### src/rtl/snake_move_ctrl.sv
// Movement controller for one snake head: turns level buttons into tick-paced
// direction strobes, blocks 180-degree reversals and runs the IDLE/RUN/PAUSE/DEAD game.
module snake_move_ctrl #(
    parameter int         TICK_CYCLES = 12500000,
    parameter logic [1:0] START_DIR   = 2'd1
) (
    input  logic        clk,
    input  logic        reset,
    input  logic        btn_left,
    input  logic        btn_right,
    input  logic        btn_up,
    input  logic        btn_down,
    input  logic        start,
    input  logic        pause,
    input  logic        collision,
    output logic        left,
    output logic        right,
    output logic        up,
    output logic        down,
    output logic        dead,
    output logic        head_reset_n,
    output logic [1:0]  state,
    output logic [1:0]  dir,
    output logic [15:0] step_count
);
    localparam int            CW       = (TICK_CYCLES > 1) ? $clog2(TICK_CYCLES) : 1;
    localparam logic [CW-1:0] CNT_LAST = CW'(TICK_CYCLES - 1);

    typedef enum logic [1:0] {
        IDLE  = 2'b00,
        RUN   = 2'b01,
        PAUSE = 2'b10,
        DEAD  = 2'b11
    } state_t;

    state_t        state_reg;
    logic [1:0]    dir_reg;
    logic [1:0]    pending_reg;
    logic [CW-1:0] cnt_reg;
    logic [3:0]    strobe_reg;
    logic [3:0]    btn_hist_reg;
    logic          dead_reg;
    logic          head_reset_n_reg;
    logic [15:0]   step_count_reg;

    // Button and strobe vectors are indexed by the direction code (0 up .. 3 left).
    logic [3:0] btn_now;
    logic [3:0] btn_edge;
    logic [1:0] cand;
    logic       cand_valid;

    assign btn_now = {btn_left, btn_down, btn_right, btn_up};

    genvar gi;
    generate
        for (gi = 0; gi < 4; gi++) begin : g_edge
            assign btn_edge[gi] = btn_now[gi] & ~btn_hist_reg[gi];
        end
    endgenerate

    // Reversal check is against the committed direction, not the pending one.
    always_comb begin
        cand = 2'd0;
        for (int i = 0; i < 4; i++) begin
            if (btn_edge[i]) cand = 2'(i);
        end
        cand_valid = $onehot(btn_edge) && (cand != (dir_reg ^ 2'd2));
    end

    always_ff @(posedge clk) begin
        if (reset) begin
            state_reg        <= IDLE;
            dir_reg          <= START_DIR;
            pending_reg      <= START_DIR;
            cnt_reg          <= '0;
            strobe_reg       <= 4'b0000;
            btn_hist_reg     <= 4'b0000;
            dead_reg         <= 1'b0;
            head_reset_n_reg <= 1'b0;
            step_count_reg   <= 16'd0;
        end else begin
            btn_hist_reg <= btn_now;
            strobe_reg   <= 4'b0000;
            case (state_reg)
                IDLE: begin
                    if (start) begin
                        state_reg        <= RUN;
                        cnt_reg          <= '0;
                        step_count_reg   <= 16'd0;
                        dir_reg          <= START_DIR;
                        pending_reg      <= START_DIR;
                        head_reset_n_reg <= 1'b1;
                    end
                end
                RUN: begin
                    if (cand_valid) pending_reg <= cand;
                    if (collision) begin
                        state_reg <= DEAD;
                        dead_reg  <= 1'b1;
                    end else if (pause) begin
                        state_reg <= PAUSE;
                    end else if (cnt_reg == CNT_LAST) begin
                        // Step uses the pending value from before this edge.
                        cnt_reg    <= '0;
                        strobe_reg <= 4'b0001 << pending_reg;
                        dir_reg    <= pending_reg;
                        if (step_count_reg != 16'hFFFF)
                            step_count_reg <= step_count_reg + 16'd1;
                    end else begin
                        cnt_reg <= cnt_reg + CW'(1);
                    end
                end
                PAUSE: begin
                    if (pause) state_reg <= RUN;
                end
                DEAD: begin
                    if (start) begin
                        state_reg        <= IDLE;
                        dead_reg         <= 1'b0;
                        head_reset_n_reg <= 1'b0;
                    end
                end
                default: state_reg <= IDLE;
            endcase
        end
    end

    assign up           = strobe_reg[0];
    assign right        = strobe_reg[1];
    assign down         = strobe_reg[2];
    assign left         = strobe_reg[3];
    assign dead         = dead_reg;
    assign head_reset_n = head_reset_n_reg;
    assign state        = state_reg;
    assign dir          = dir_reg;
    assign step_count   = step_count_reg;

endmodule

### config.mk
export PLATFORM = asap7
export DESIGN_NAME = snake_move_ctrl
export DESIGN_NICKNAME = d
export VERILOG_FILES = /design/src/rtl/snake_move_ctrl.sv
export SDC_FILE = /design/constraint.sdc
export NUM_CORES = 1
export LEC_CHECK = 0
export BUFFER_PORTS_ARGS = -buffer_cell BUFx3_ASAP7_75t_R
export CAP_MARGIN = 20
export CORE_ASPECT_RATIO = 1.25
export CORE_MARGIN = 1.5
export CORE_UTILIZATION = 45
export CORNER = TC
export DETAILED_ROUTE_END_ITERATION = 8
export GPL_ROUTABILITY_DRIVEN = 0
export PLACE_DENSITY = 0.71
export SYNTH_ARGS = -nofsm -noshare
export SYNTH_HDL_FRONTEND = slang
export SYNTH_SLANG_ARGS = --single-unit
### constraint.sdc
# times in ps, capacitances in fF
create_clock -name clk -period 850 [get_ports clk]
set_input_delay 170 -clock clk [delete_from_list [all_inputs] [get_ports clk]]
set_output_delay 170 -clock clk [all_outputs]
set_load 2 [all_outputs]
==> results.md <==
- Detailed Routing Iterations Pass 1: 4
- R2R Path Start: cnt_reg[10]$_SDFFE_PP0P_
- Worst min-delay path class: reg2reg
- Power Density: 2840 nW/um2
- Data required, critical path: 680 ps
- Final setup viols: 0
- Vias/cell: 6.95
- Top cell type's share of synthesized area: 36.5%
- Total track usage: 6.28%
- Synth warnings: 1
- WP data arrival: 231 ps
- Worst Path Max Fanout: 9
- Fraction of layout cells with a size suffix above 1: 29.3%
- Dominant cells by area after synthesis: DFFHQNx1 37%, OR3x1 5.3%, INVx1 4.6%
- Clock Path Buffers: 2
- Vias in the first global route: 3048
- Period utilization: 47.2%
- GR Util M2: 13.0%
- Largest net degree at the start of global routing: 30
- GRT overflow: 0
- Cell Chain, Critical Path: INVx1 -> BUFx3
- Avg Inst Size Synth: 0.126 um2
- RSZ-0062 raised after global routing: false
- TritonCTS clock tree: done
- Clock root cell: BUFx4
- Layout Skew: 6.07 ps
- Die width: 11.9 um
- Fmax: 2490 MHz
- Gate count after technology mapping: 355
- Synth-to-Final Area Change: 10.5%
- Slowest CP cell: DFFHQNx1
- Max-cap violations: 0
- Final number of hold-violating endpoints: 0
- Num rows: 40
- Post-CTS setup buffers: 0
- DIE HEIGHT: 14.1 um
- Clock Latency Late Sink: 62 ps
- GRT M3 Usage: 13.8%
- CTS sink count: 56
- Synthesized area: 44.7 um2
- Starting DRT DRC Count: 66
- Mapped Nets: 364
- CTS Hold Bufs: 0
- Largest area contributor in the netlist: DFFHQNx1
- First-pass GRT wire length: 1.39 mm
- CP Capture Type: primary output
- Status: finished clean
- Via count: 3190
- Diode count: 0
- DPL Wire Length: 627 um
- Final worst path period need: 401 ps
- Number of buffers created by CTS: 5
- Setup TNS: 0 ps
- Max stage delay on crit path: 86 ps
- Max_slew headroom: 38.7%
- Max reg flops: 24
- Max-slew violations: 0
- Reg clk slew, reported paths: 32 ps
- CP Launch Type: register
- Post-CTS Resized: 0
- Htree depth: 2
- Post-synthesis sequential area ratio: 36.5%
- VDD IR-drop max: 1040 uV
- Initial Utilization: 46.8%
- Hold path start: step_count[2]$_SDFFE_PP0P_
- Final WS setup: 449 ps
- WL/cell: 1.80 um
- WS Path Type: reg2out
- Die area: 169 um2
- LEAKAGE: 44.6 nW
- Count of state elements after synthesis: 56
- Antenna Nets Post-Route: 0
- M4 track demand over resource: 1.65%
- Fin nets: 387
- DRC: 0
- Busiest grt layer: M3
- Library cells used by synthesis: 35
- Core footprint: 95.6 um2
- Critical path startpoint: state[0]$_SDFFE_PP0P_
- Slew @ Worst Pin: 196 ps
- Placement Setup Slack: 393 ps
- Top Ports: 35
- PortBufs: 34
- Post-Route WL: 827 um
synth_stat cells, drive strengths merged:
cell type,count
AOI211,4
NOR2,14
AO33,1
OA21,12
OR4,16
OA221,1
DFFHQN,56
AOI22,1
NAND2,16
OR5,9
AOI21,7
OAI21,12
NAND3,1
AO22,2
BUF,18
OA211,8
AOI221,1
AO21,16
OR2,9
AND4,7
NOR3,4
AND2,23
XOR2,6
INV,47
AO32,5
AND5,4
OA31,1
XNOR2,7
AO211,1
AND3,19
OR3,27
worst max-delay path: cells and delay by family (launching register included):
kind	cells	cell delay (ps)
buf+inv	2	83
flops	1	86
logic make-up (layout without fill, tap and decap cells):
group | Yosys count | count (layout) | synth area share [%]
xor+xnor | 13 | 13 | 4.70
flops | 56 | 56 | 36.5
compound gates | 72 | 72 | 19.0
buf+inv | 65 | 89 | 7.92
simple gates | 149 | 149 | 31.9
metal layers:
metal	wire [um]	vias up	part of all wire, %
M1	-	1284	-
M2	311	1750	38
M3	438	125	53
M4	45	31	5.4
M5	32	0	3.9
M6	0	0	0
M7	0	-	0
layout make-up:
| type | count | area (um2) |
|---|---|---|
| clock buffers | 7 | 0.787 |
| clock inverters | 1 | 0.0729 |
| fillers | 524 | 46.2 |
| flip-flops and latches | 56 | 16.3 |
| inverters | 47 | 2.06 |
| multi-input cells | 234 | 24.8 |
| well taps | 80 | 2.33 |
| repair buffers | 34 | 2.97 |
report_power, final:
part	internal (mW)	switching (mW)	total, mW
logic	0.00744	0.0113	0.0188
registers	0.0786	0.00127	0.0799
clock network	0.0173	0.0244	0.0417
total	0.103	0.0370	0.140
worst paths after layout:
path	cells past startpoint	endpoint	slack, ps
worst max-delay path	2	state[0]	449
worst min-delay path	1	step_count[2]$_SDFFE_PP0P_	59
worst max register to register	6	step_count[9]$_SDFFE_PP0P_	476
worst min register to register	1	step_count[2]$_SDFFE_PP0P_	59
stage by stage:
stage | hold slack [ps] | utilization, % | instances | area, um2 | total power, mW
global route | 62.3 | 51.6 | 459 | 49.4 | 0.145
global placement | 59.9 | 50.7 | 451 | 48.5 | 0.102
detailed placement | 61.0 | 50.7 | 451 | 48.5 | 0.102
finish | 58.7 | 51.6 | 459 | 49.4 | 0.140
floorplan | 56.9 | - | 355 | 44.7 | 0.0996
CTS | 60.3 | 51.6 | 459 | 49.4 | 0.141
layout by cell type, fill, tap and decap left out, types with 6 or more instances in the layout:
| master | Yosys | layout |
|---|---|---|
| XOR2x2 | 6 | 6 |
| NAND2x1 | 16 | 16 |
| OR4x1 | 16 | 16 |
| AO21x1 | 16 | 16 |
| AND3x1 | 19 | 19 |
| BUFx3 | 2 | 34 |
| NOR2x1 | 14 | 14 |
| OAI21x1 | 12 | 12 |
| INVx1 | 47 | 47 |
| OA211x2 | 8 | 8 |
| AND4x1 | 7 | 7 |
| AND2x2 | 23 | 23 |
| XNOR2x2 | 6 | 6 |
| OA21x2 | 12 | 12 |
| OR2x2 | 9 | 9 |
| AOI21x1 | 7 | 7 |
| OR5x1 | 9 | 9 |
| OR3x1 | 27 | 27 |
| DFFHQNx1 | 56 | 56 |
Note: power is estimated with default switching activity, not from simulation.
